==> src/rtl/b_sram_ctrl.sv <==
// Port controller for the B-operand SRAM: arbitrates loader writes against tile replays to the array.
// Optional feature macro: B_SRAM_HAZARD_CHECK_EN (per-tile written flags, reads wait for a complete tile).
module b_sram_ctrl #(
  parameter int ADDR_WIDTH = 11,
  parameter int DATA_WIDTH = 264,
  parameter int ACC_DEPTH  = 16,
  parameter int NUM_TILES  = 8,
  localparam int TILE_W = (NUM_TILES > 1) ? $clog2(NUM_TILES) : 1,
  localparam int IDX_W  = (ACC_DEPTH > 1) ? $clog2(ACC_DEPTH) : 1
) (
  input  logic                  clk,
  input  logic                  rst_n,
  input  logic                  wr_valid,
  output logic                  wr_ready,
  input  logic [ADDR_WIDTH-1:0] wr_addr,
  input  logic [DATA_WIDTH-1:0] wr_data,
  input  logic                  rd_start,
  input  logic [TILE_W-1:0]     rd_tile,
  output logic                  rd_busy,
  output logic [DATA_WIDTH-1:0] rd_data,
  output logic                  rd_data_valid,
  output logic [IDX_W-1:0]      rd_vec_idx,
  output logic                  rd_done,
  output logic                  sram_write_en,
  output logic                  sram_output_en,
  output logic [ADDR_WIDTH-1:0] sram_addr,
  output logic [DATA_WIDTH-1:0] sram_data_in,
  input  logic [DATA_WIDTH-1:0] sram_data_out
);

  localparam logic [1:0] ST_IDLE  = 2'd0;
  localparam logic [1:0] ST_WAIT  = 2'd1;
  localparam logic [1:0] ST_READ  = 2'd2;
  localparam logic [1:0] ST_DRAIN = 2'd3;

  localparam logic [IDX_W-1:0] LAST_IDX = IDX_W'(ACC_DEPTH - 1);

  logic [1:0]            state, state_nxt;
  logic [ADDR_WIDTH-1:0] base;
  logic [IDX_W-1:0]      cnt;
  logic                  drain_cnt;
  logic                  start_acc, wr_acc;
  logic                  start_ok, wait_ok;
  logic                  issue_d1, issue_d2;
  logic [IDX_W-1:0]      idx_d1, idx_d2;

  assign start_acc     = rd_start && (state == ST_IDLE);
  assign wr_acc        = wr_valid && wr_ready;
  // Gated by rst_n so the port reports not-ready while held in reset.
  assign wr_ready      = rst_n && (state != ST_READ);
  assign rd_busy       = (state != ST_IDLE);
  assign rd_data       = sram_data_out;
  assign rd_data_valid = issue_d2;
  assign rd_vec_idx    = idx_d2;
  assign rd_done       = issue_d2 && (idx_d2 == LAST_IDX);

`ifdef B_SRAM_HAZARD_CHECK_EN
  logic [NUM_TILES-1:0] tile_written;
  logic [TILE_W-1:0]    cur_tile;

  assign start_ok = tile_written[rd_tile];
  assign wait_ok  = tile_written[cur_tile];

  // Clear is applied before set so a coincident write of the last vector wins.
  always_ff @(posedge clk or negedge rst_n) begin
    if (!rst_n) begin
      tile_written <= '0;
      cur_tile     <= '0;
    end else begin
      if (start_acc) cur_tile <= rd_tile;
      for (int unsigned t = 0; t < NUM_TILES; t++) begin
        if (rd_done && (cur_tile == TILE_W'(t)))
          tile_written[t] <= 1'b0;
        if (wr_acc && (wr_addr == ADDR_WIDTH'(t * ACC_DEPTH + ACC_DEPTH - 1)))
          tile_written[t] <= 1'b1;
      end
    end
  end
`else
  assign start_ok = 1'b1;
  assign wait_ok  = 1'b1;
`endif

  always_comb begin
    state_nxt = state;
    case (state)
      ST_IDLE:  if (rd_start) state_nxt = start_ok ? ST_READ : ST_WAIT;
      ST_WAIT:  if (wait_ok) state_nxt = ST_READ;
      ST_READ:  if (cnt == LAST_IDX) state_nxt = ST_DRAIN;
      ST_DRAIN: if (drain_cnt) state_nxt = ST_IDLE;
      default:  state_nxt = ST_IDLE;
    endcase
  end

  always_ff @(posedge clk or negedge rst_n) begin
    if (!rst_n) begin
      state     <= ST_IDLE;
      base      <= '0;
      cnt       <= '0;
      drain_cnt <= 1'b0;
    end else begin
      state <= state_nxt;
      if (start_acc) begin
        base <= ADDR_WIDTH'(rd_tile) * ADDR_WIDTH'(ACC_DEPTH);
        cnt  <= '0;
      end else if (state == ST_READ) begin
        cnt <= cnt + 1'b1;
      end
      drain_cnt <= (state == ST_DRAIN) ? ~drain_cnt : 1'b0;
    end
  end

  // Registered SRAM command; READ owns the port, otherwise an accepted write issues.
  always_ff @(posedge clk or negedge rst_n) begin
    if (!rst_n) begin
      sram_write_en  <= 1'b0;
      sram_output_en <= 1'b0;
      sram_addr      <= '0;
      sram_data_in   <= '0;
    end else if (state == ST_READ) begin
      sram_write_en  <= 1'b0;
      sram_output_en <= 1'b1;
      sram_addr      <= base + ADDR_WIDTH'(cnt);
    end else if (wr_acc) begin
      sram_write_en  <= 1'b1;
      sram_output_en <= 1'b0;
      sram_addr      <= wr_addr;
      sram_data_in   <= wr_data;
    end else begin
      sram_write_en  <= 1'b0;
      sram_output_en <= 1'b0;
    end
  end

  // Two stages: command register, then the SRAM output register.
  always_ff @(posedge clk or negedge rst_n) begin
    if (!rst_n) begin
      issue_d1 <= 1'b0;
      issue_d2 <= 1'b0;
      idx_d1   <= '0;
      idx_d2   <= '0;
    end else begin
      issue_d1 <= (state == ST_READ);
      idx_d1   <= cnt;
      issue_d2 <= issue_d1;
      idx_d2   <= idx_d1;
    end
  end

endmodule

==> config.mk <==
export PLATFORM = ihp-sg13g2
export DESIGN_NAME = b_sram_ctrl
export DESIGN_NICKNAME = d
export VERILOG_FILES = /design/src/rtl/b_sram_ctrl.sv
export SDC_FILE = /design/constraint.sdc
export NUM_CORES = 1
export LEC_CHECK = 0
export BUFFER_PORTS_ARGS = -buffer_cell sg13g2_buf_2
export CAP_MARGIN = 30
export CELL_PAD_IN_SITES_DETAIL_PLACEMENT = 0
export CELL_PAD_IN_SITES_GLOBAL_PLACEMENT = 1
export CORE_AREA = 18 18 360 363
export CTS_CLUSTER_DIAMETER = 120
export DETAILED_ROUTE_END_ITERATION = 12
export DIE_AREA = 0 0 378 381
export GPL_ROUTABILITY_DRIVEN = 0
export PLACE_DENSITY = 0.51
export SKIP_LAST_GASP = 1
export SLEW_MARGIN = 20
export SYNTH_ARGS = -nofsm -noshare
export SYNTH_HDL_FRONTEND = slang
export SYNTH_SLANG_ARGS = --single-unit
export TNS_END_PERCENT = 20
==> constraint.sdc <==
create_clock -name clk -period 1.9 [get_ports clk]
set_clock_uncertainty 0.15 [all_clocks]
set_input_delay 0.095 -clock clk [delete_from_list [all_inputs] [get_ports clk]]
set_output_delay 0.095 -clock clk [all_outputs]
set_load 0.02 [all_outputs]
==> ihp-sg13g2_excerpts/config.mk <==
# From ihp-sg13g2/config.mk (excerpt)
# A value set with ?= is a default, which the design's own settings replace.
export DONT_USE_CELLS += \
sg13g2_lgcp_1 \
sg13g2_sighold \
sg13g2_slgcp_1 \
sg13g2_dfrbp_2
export IO_PLACER_V ?= Metal2
export IO_PLACER_H ?= Metal3
export CORE_MARGIN ?= 17.5
export PLACE_DENSITY ?= 0.65
export MIN_ROUTING_LAYER    ?= Metal2
export MAX_ROUTING_LAYER    ?= Metal5
==> ihp-sg13g2_excerpts/tech.lef <==
# From ihp-sg13g2/lef/sg13g2_tech.lef (excerpt)
LAYER Metal1
  TYPE ROUTING ;
  DIRECTION HORIZONTAL ;
  PITCH 0.42 ;
  WIDTH 0.16 ;
END Metal1
LAYER Metal2
  TYPE ROUTING ;
  DIRECTION VERTICAL ;
  PITCH 0.48 ;
  WIDTH 0.20 ;
END Metal2
LAYER Metal3
  TYPE ROUTING ;
  DIRECTION HORIZONTAL ;
  PITCH 0.42 ;
  WIDTH 0.20 ;
END Metal3
LAYER Metal4
  TYPE ROUTING ;
  DIRECTION VERTICAL ;
  PITCH 0.48 ;
  WIDTH 0.20 ;
END Metal4
LAYER Metal5
  TYPE ROUTING ;
  DIRECTION HORIZONTAL ;
  PITCH 0.42 ;
  WIDTH 0.20 ;
END Metal5
# From ihp-sg13g2/lef/sg13g2_stdcell.lef (excerpt)
SITE CoreSite
  CLASS CORE ;
  SIZE 0.48 BY 3.78 ;
END CoreSite
==> ihp-sg13g2_excerpts/setRC.tcl <==
# From ihp-sg13g2/setRC.tcl (excerpt)
# Resistance in kohm and capacitance in pF, per um of wire. Final timing uses extracted values instead.
set_layer_rc -layer Metal2 -resistance 2.53519E-03 -capacitance 1.69121E-04
set_layer_rc -layer Metal3 -resistance 1.54329E-03 -capacitance 1.82832E-04
set_layer_rc -layer Metal4 -resistance 6.31424E-04 -capacitance 1.66454E-04
set_layer_rc -layer Metal5 -resistance 6.84051E-04 -capacitance 8.57431E-05
set_wire_rc -signal -resistance 2.07259E-03 -capacitance 1.73072E-04
set_wire_rc -clock -resistance 2.48603E-03 -capacitance 1.44812E-04
==> ihp-sg13g2_excerpts/cells.lib <==
/* Parts of the Liberty data used for synthesis and timing (excerpt, values as in the source).
   Cells: for some kinds of gate, the type with the most instances after synthesis. Some cells of
   the worst setup path after layout are included. Delay tables are given for some arcs of that
   path, cut to the rows and columns near its slews and loads. Other cells, attributes and tables
   are omitted. */
/* ihp-sg13g2/lib/sg13g2_stdcell_typ_1p20V_25C.lib */
library (sg13g2_stdcell_typ_1p20V_25C) {
  delay_model : table_lookup;
  capacitive_load_unit (1,pf);
  leakage_power_unit : "1pW";
  time_unit : "1ns";
  voltage_unit : "1V";
  nom_temperature : 25;
  nom_voltage : 1.2;
  operating_conditions (sg13g2_stdcell_typ_1p20V_25C) {
    process : 1;
    temperature : 25;
    voltage : 1.2;
  }
  lu_table_template (TIMING_DELAY_7x7ds1) {
    variable_1 : input_net_transition;
    variable_2 : total_output_net_capacitance;
  }
  cell (sg13g2_a21oi_1) {
    area : 9.072;
    cell_leakage_power : 114.477;
    pin (Y) {
      direction : "output";
      function : "!((A1*A2)+B1)";
      timing () {
        related_pin : "A1";
        timing_sense : negative_unate;
        timing_type : combinational;
        cell_rise (TIMING_DELAY_7x7ds1) {
          index_1 ("0.0186, 0.0966, 0.174");
          index_2 ("0.001, 0.0234");
          values ( \
            "0.0469102, 0.178703", \
            "0.0726478, 0.211162", \
            "0.0867366, 0.238452" \
          );
        }
      }
    }
    pin (A1) {
      direction : "input";
      capacitance : 0.00301392;
    }
    pin (A2) {
      direction : "input";
      capacitance : 0.00304949;
    }
    pin (B1) {
      direction : "input";
      capacitance : 0.00287829;
    }
  }
  cell (sg13g2_buf_1) {
    area : 7.2576;
    cell_leakage_power : 110.317;
    pin (X) {
      direction : "output";
      function : "A";
      timing () {
        related_pin : "A";
        timing_sense : positive_unate;
        timing_type : combinational;
        cell_rise (TIMING_DELAY_7x7ds1) {
          index_1 ("0.0966, 0.174");
          index_2 ("0.039, 0.0648, 0.108");
          values ( \
            "0.192875, 0.26469, 0.385024", \
            "0.214343, 0.286279, 0.406452" \
          );
        }
      }
    }
    pin (A) {
      direction : "input";
      capacitance : 0.00226339;
    }
  }
  cell (sg13g2_buf_2) {
    area : 9.072;
    pin (X) {
      direction : "output";
      function : "A";
      timing () {
        related_pin : "A";
        timing_sense : positive_unate;
        timing_type : combinational;
        cell_rise (TIMING_DELAY_7x7ds1) {
          index_1 ("0.0186, 0.0966");
          index_2 ("0.001, 0.0468, 0.078");
          values ( \
            "0.0560683, 0.126202, 0.169967", \
            "0.0935084, 0.164723, 0.20844" \
          );
        }
      }
    }
    pin (A) {
      direction : "input";
      capacitance : 0.00261926;
    }
  }
  cell (sg13g2_dfrbpq_1) {
    area : 48.9888;
    cell_leakage_power : 510.516;
    pin (Q) {
      direction : "output";
      function : "IQ";
    }
    pin (CLK) {
      direction : "input";
      capacitance : 0.00276968;
    }
    pin (D) {
      direction : "input";
      capacitance : 0.00141962;
    }
    pin (RESET_B) {
      direction : "input";
      capacitance : 0.00508666;
    }
    ff (IQ,IQN) {
      clear : "RESET_B'";
      clocked_on : "CLK";
      next_state : "D";
    }
  }
  cell (sg13g2_dlygate4sd3_1) {
    area : 16.3296;
    pin (X) {
      direction : "output";
      function : "A";
      timing () {
        related_pin : "A";
        timing_sense : positive_unate;
        timing_type : combinational;
        cell_rise (TIMING_DELAY_7x7ds1) {
          index_1 ("0.0186, 0.0966");
          index_2 ("0.001, 0.0234");
          values ( \
            "0.345051, 0.422955", \
            "0.385669, 0.463611" \
          );
        }
        cell_fall (TIMING_DELAY_7x7ds1) {
          index_1 ("0.0186, 0.0966");
          index_2 ("0.001, 0.0234");
          values ( \
            "0.35893, 0.437052", \
            "0.402075, 0.480173" \
          );
        }
      }
    }
    pin (A) {
      direction : "input";
      capacitance : 0.00150175;
    }
  }
  cell (sg13g2_inv_1) {
    area : 5.4432;
    cell_leakage_power : 63.0032;
    pin (Y) {
      direction : "output";
      function : "!(A)";
    }
    pin (A) {
      direction : "input";
      capacitance : 0.00286745;
    }
  }
  cell (sg13g2_mux2_1) {
    area : 18.144;
    cell_leakage_power : 246.339;
    pin (X) {
      direction : "output";
      function : "(!S*A0)+(S*A1)";
    }
    pin (A0) {
      direction : "input";
      capacitance : 0.00278055;
    }
    pin (A1) {
      direction : "input";
      capacitance : 0.00288461;
    }
    pin (S) {
      direction : "input";
      capacitance : 0.00505031;
    }
  }
  cell (sg13g2_nand3_1) {
    area : 9.072;
    pin (Y) {
      direction : "output";
      function : "!(A*B*C)";
      timing () {
        related_pin : "B";
        timing_sense : negative_unate;
        timing_type : combinational;
        cell_fall (TIMING_DELAY_7x7ds1) {
          index_1 ("0.174, 0.3294");
          index_2 ("0.001, 0.0234");
          values ( \
            "0.0964369, 0.254611", \
            "0.119542, 0.308527" \
          );
        }
      }
    }
    pin (A) {
      direction : "input";
      capacitance : 0.00287977;
    }
    pin (B) {
      direction : "input";
      capacitance : 0.00300949;
    }
    pin (C) {
      direction : "input";
      capacitance : 0.00297917;
    }
  }
}
# Cells and area after synthesis, for the excerpt's cell types

Cells by type:

| library cell                  | count | total area (um2) |
|---|---|---|
| dfrbpq_1                      | 296   | 14500.7 |
| mux2_1                        | 282   | 5116.6 |
| buf_1                         | 265   | 1923.3 |
| a21oi_1                       | 7     | 63.5 |
| inv_1                         | 7     | 38.1 |
| nand3_1                       | 4     | 36.3 |
| buf_2                         | 3     | 27.2 |
| types not in the excerpt (17) | 57    | 1469.6 |
| total                         | 921   | 23175.3 |

# Cell delays on the worst setup path of the routed design

Loads are pin plus wire capacitance. Wire resistance can move a delay away from a plain table lookup.

Path type: input to register
Arrival at the input port: 0.0950 ns

Arc by arc:

| library cell  | pins    | transitions  | input wire delay (ns) | input transition (ns) | output load (pF) | arc delay (ns) |
|---|---|---|---|---|---|---|
| dlygate4sd3_1 | A to X  | rise to rise | 0.0000                | 0.0001                | 0.0058           | 0.3519 |
| buf_2         | A to X  | rise to rise | 0.0001                | 0.0441                | 0.0598           | 0.1552 |
| buf_1         | A to X  | rise to rise | 0.0034                | 0.1286                | 0.0446           | 0.2169 |
| nand3_1       | B to Y  | rise to fall | 0.0001                | 0.1866                | 0.0028           | 0.1110 |
| dlygate4sd3_1 | A to X  | fall to fall | 0.0000                | 0.0680                | 0.0043           | 0.3978 |
| a21oi_1       | A1 to Y | fall to rise | 0.0000                | 0.0405                | 0.0021           | 0.0609 |
| dlygate4sd3_1 | A to X  | rise to rise | 0.0000                | 0.0515                | 0.0018           | 0.3650 |

Arrival time: 1.7574 ns
Data required time: 1.9108 ns
Path slack: 0.1534 ns

==> summary.md <==
| Metric | Value |
|---|---|
| Status | `complete, no violations` |
| Number of I/O port buffers | `566` |
| RSZ-0062 raised after global routing | `no` |
| CTS H-tree depth | `3` |
| Max Transition Viols Final | `0` |
| Largest net degree at the start of global routing | `9` |
| Syn Inst Count | `921` |
| Clk sinks | `296` |
| Cell mode on critical path | `dlygate4sd3_1` |
| Hold WS | `40.02 ps` |
| Largest stage delay, worst path | `400 ps` |
| Post-DP HPWL | `63,960 µm` |
| Critical Path, Cell by Cell | `dlygate4sd3_1 > buf_2 > buf_1 > nand3_1 > dlygate4sd3_1 > a21oi_1 > dlygate4sd3_1` |
| Distinct cells, synth | `24` |
| ANT nets after route | `0` |
| Wirelength per Cell | `47.34 µm` |
| Measured slew at the worst slew-check pin | `261.4 ps` |
| CTS hold repair buffers | `270` |
| CTS tree | `built` |
| Post-CTS setup buffers | `0` |
| Slowest-stage cell, CP | `dlygate4sd3_1` |
| All-Layer GR Usage | `0.06605` |
| Sequential share of the synthesized area | `0.6257` |
| Setup violators final | `0` |
| Crit Path Max Fanout | `8` |
| Synth Warn # | `1` |
| Fmax | `572.5 MHz` |
| Grt total ovfl | `0` |
| CP Launch Type | `input pin` |
| Skew-Pair Late Insertion Delay | `280 ps` |
| Initial drt markers | `354` |
| Period utilization | `0.9193` |
| Drt pass-1 iters | `5` |
| Root buffer cell | `buf_16` |
| Fin nets | `2,178` |
| DRC violations left | `0` |
| Die height | `381 µm` |
| I/O pin total | `1,095` |
| Resize count post-CTS | `0` |
| Synth top area share | `0.6257` |
| Arrival @ worst endpoint | `1760 ps` |
| HP Class | `in2out` |
| Row cnt | `91` |
| Post-synthesis cell area | `23,180 µm²` |
| Clock Pin Slew Worst Setup and Hold Paths | `30 ps` |
| Max Cap Viol | `0` |
| Vias per cell | `5.711` |
| Ratio of cells with drive above 1 in the final layout | `0.3912` |
| Vias | `9,343` |
| Post-Syn Nets | `1,467` |
| Worst relative slew slack | `0.8957` |
| PD cells | `825.0 nW/µm²` |
| Core region area | `117,600 µm²` |
| Total CTS buffers | `48` |
| Global-route wire length before repair | `101,500 µm` |
| Syn Area/Cell | `25.16 µm²` |
| Hold Violations, Final | `0` |
| Worst Setup End Kind | `flip-flop` |
| Crit path kind | `in2reg` |
| N_taps | `0` |
| Final WL | `77,450 µm` |
| Max-fanout violation count | `0` |
| Longest Clk Path Bufs | `3` |
| Leak Pwr | `5604 nW` |
| Die X | `378 µm` |
| Final non-filler cell total | `1,636` |
| Cell taking the most area after synthesis | `dfrbpq_1` |
| Flops & latches, synth | `296` |
| Critical Path RT | `1910 ps` |
| Die area | `144,000 µm²` |
| Fillers | `7,634` |
| ANT cells | `0` |
| Antenna violations before repair | `3` |
| Initial Util | `0.1971` |
| Worst VDD drop | `0.01163 V` |
| Synth top area cells | `dfrbpq_1 (63%), mux2_1 (22%), buf_1 (8.3%)` |
| Min Tclk post-route | `1747 ps` |
| Setup TNS | `0 ps` |
| Vias in the first global route | `10.90k` |
| Area grow syn2layout | `42.33%` |
| Inst Count DP | `1,294` |
-- kinds of logic after synthesis --
kind of cell | synth area share
AOI/OAI and AO/OA | 0.005164
xor gates and xnor gates | 0.0006263
buffers and inverters | 0.1389
DFF | 0.6257
muxes | 0.2208
and+or+nand+nor | 0.008847
-- cells in the final DEF, fill, tap and decap left out, drive strengths merged --
master / instances
mux2: 282
a21o: 2
xnor2: 1
o21ai: 1
dlygate4sd3: 288
a22oi: 2
a21oi: 7
nor2b: 1
inv: 11
nor2: 4
nand2: 7
buf: 723
nor3: 1
nand3: 4
dfrbpq: 296
and2: 3
nand2b: 1
nand4: 2
-- stage by stage --
stage	power, mW	setup WS (ps)	utilization	area [µm²]
global route	28.24	38.74	0.2806	32990
CTS	27.39	309.4	0.2781	32690
global placement	21.11	303.5	0.2209	25970
detailed placement	21.09	280.1	0.2209	25970
floorplan	17.75	842.2	-	23180
finish	27.21	153.4	0.2806	32990
-- where the power goes --
part / switching, mW / internal [mW] / total (mW)
clock: 1.99 / 3.87 / 5.87
combinational: 3.84 / 3.67 / 7.51
sequential: 1.23 / 12.6 / 13.8
-- Yosys cell counts --
cell type  instances
inv_2              1
nand3_1            4
nand4_1            2
buf_8              7
and2_1             3
a21oi_1            7
inv_1              7
nor2_1             3
buf_1            265
buf_4              1
a22oi_1            2
xnor2_1            1
nor2b_1            1
mux2_1           282
a21o_1             2
buf_16            23
nand2b_2           1
o21ai_1            1
nand2_2            1
nor2_2             1
dfrbpq_1         296
nor3_1             1
nand2_1            6
buf_2              3
-- cell type report --
cell class                      count  area (µm²)  share of cell area
Multi-Input combinational cell    318        5456              0.1654
Sequential cell                   296       14500              0.4396
Inverter                            8       45.36            0.001375
Clock inverter                      3       23.59           0.0007151
Timing Repair Buffer              960       10670              0.3234
Clock buffer                       51        2292             0.06947
-- per-layer routing --
metal,vias up,track usage,wire length (µm)
Metal1,4525,-,-
Metal2,4522,0.1327,35090
Metal3,204,0.1230,39880
Metal4,92,0.007405,1702
Metal5,-,0.001958,778
-- critical path, delay by kind of cell --
kind                   cells  cell delay [ps]
and+or+nand+nor            1              110
buffers and inverters      5             1490
AOI/OAI and AO/OA          1               60
-- registers in the layout, summed over array words and instances, names as in the netlist --
name	flops
base	3
cnt	4
drain_cnt	1
idx_d1	4
issue_d1	1
rd_data_valid	1
rd_vec_idx	4
sram_addr	11
sram_data_in	264
sram_write_en	1
state	2
-- final timing paths --
check                            startpoint           endpoint  slack [ps]  cells past startpoint
max                                   rst_n       sram_addr[9]         150                      7
min                        sram_data_out[0]         rd_data[0]          40                      0
max reg2reg                        state[0]  sram_data_in[153]         370                      7
min reg2reg                       idx_d1[3]      rd_vec_idx[3]          40                      0
max in group asynchronous             rst_n   sram_data_in[95]         280                      7
min in group asynchronous             rst_n   sram_data_in[50]         310                      2
No activity file was read; power rests on OpenSTA's default activity.
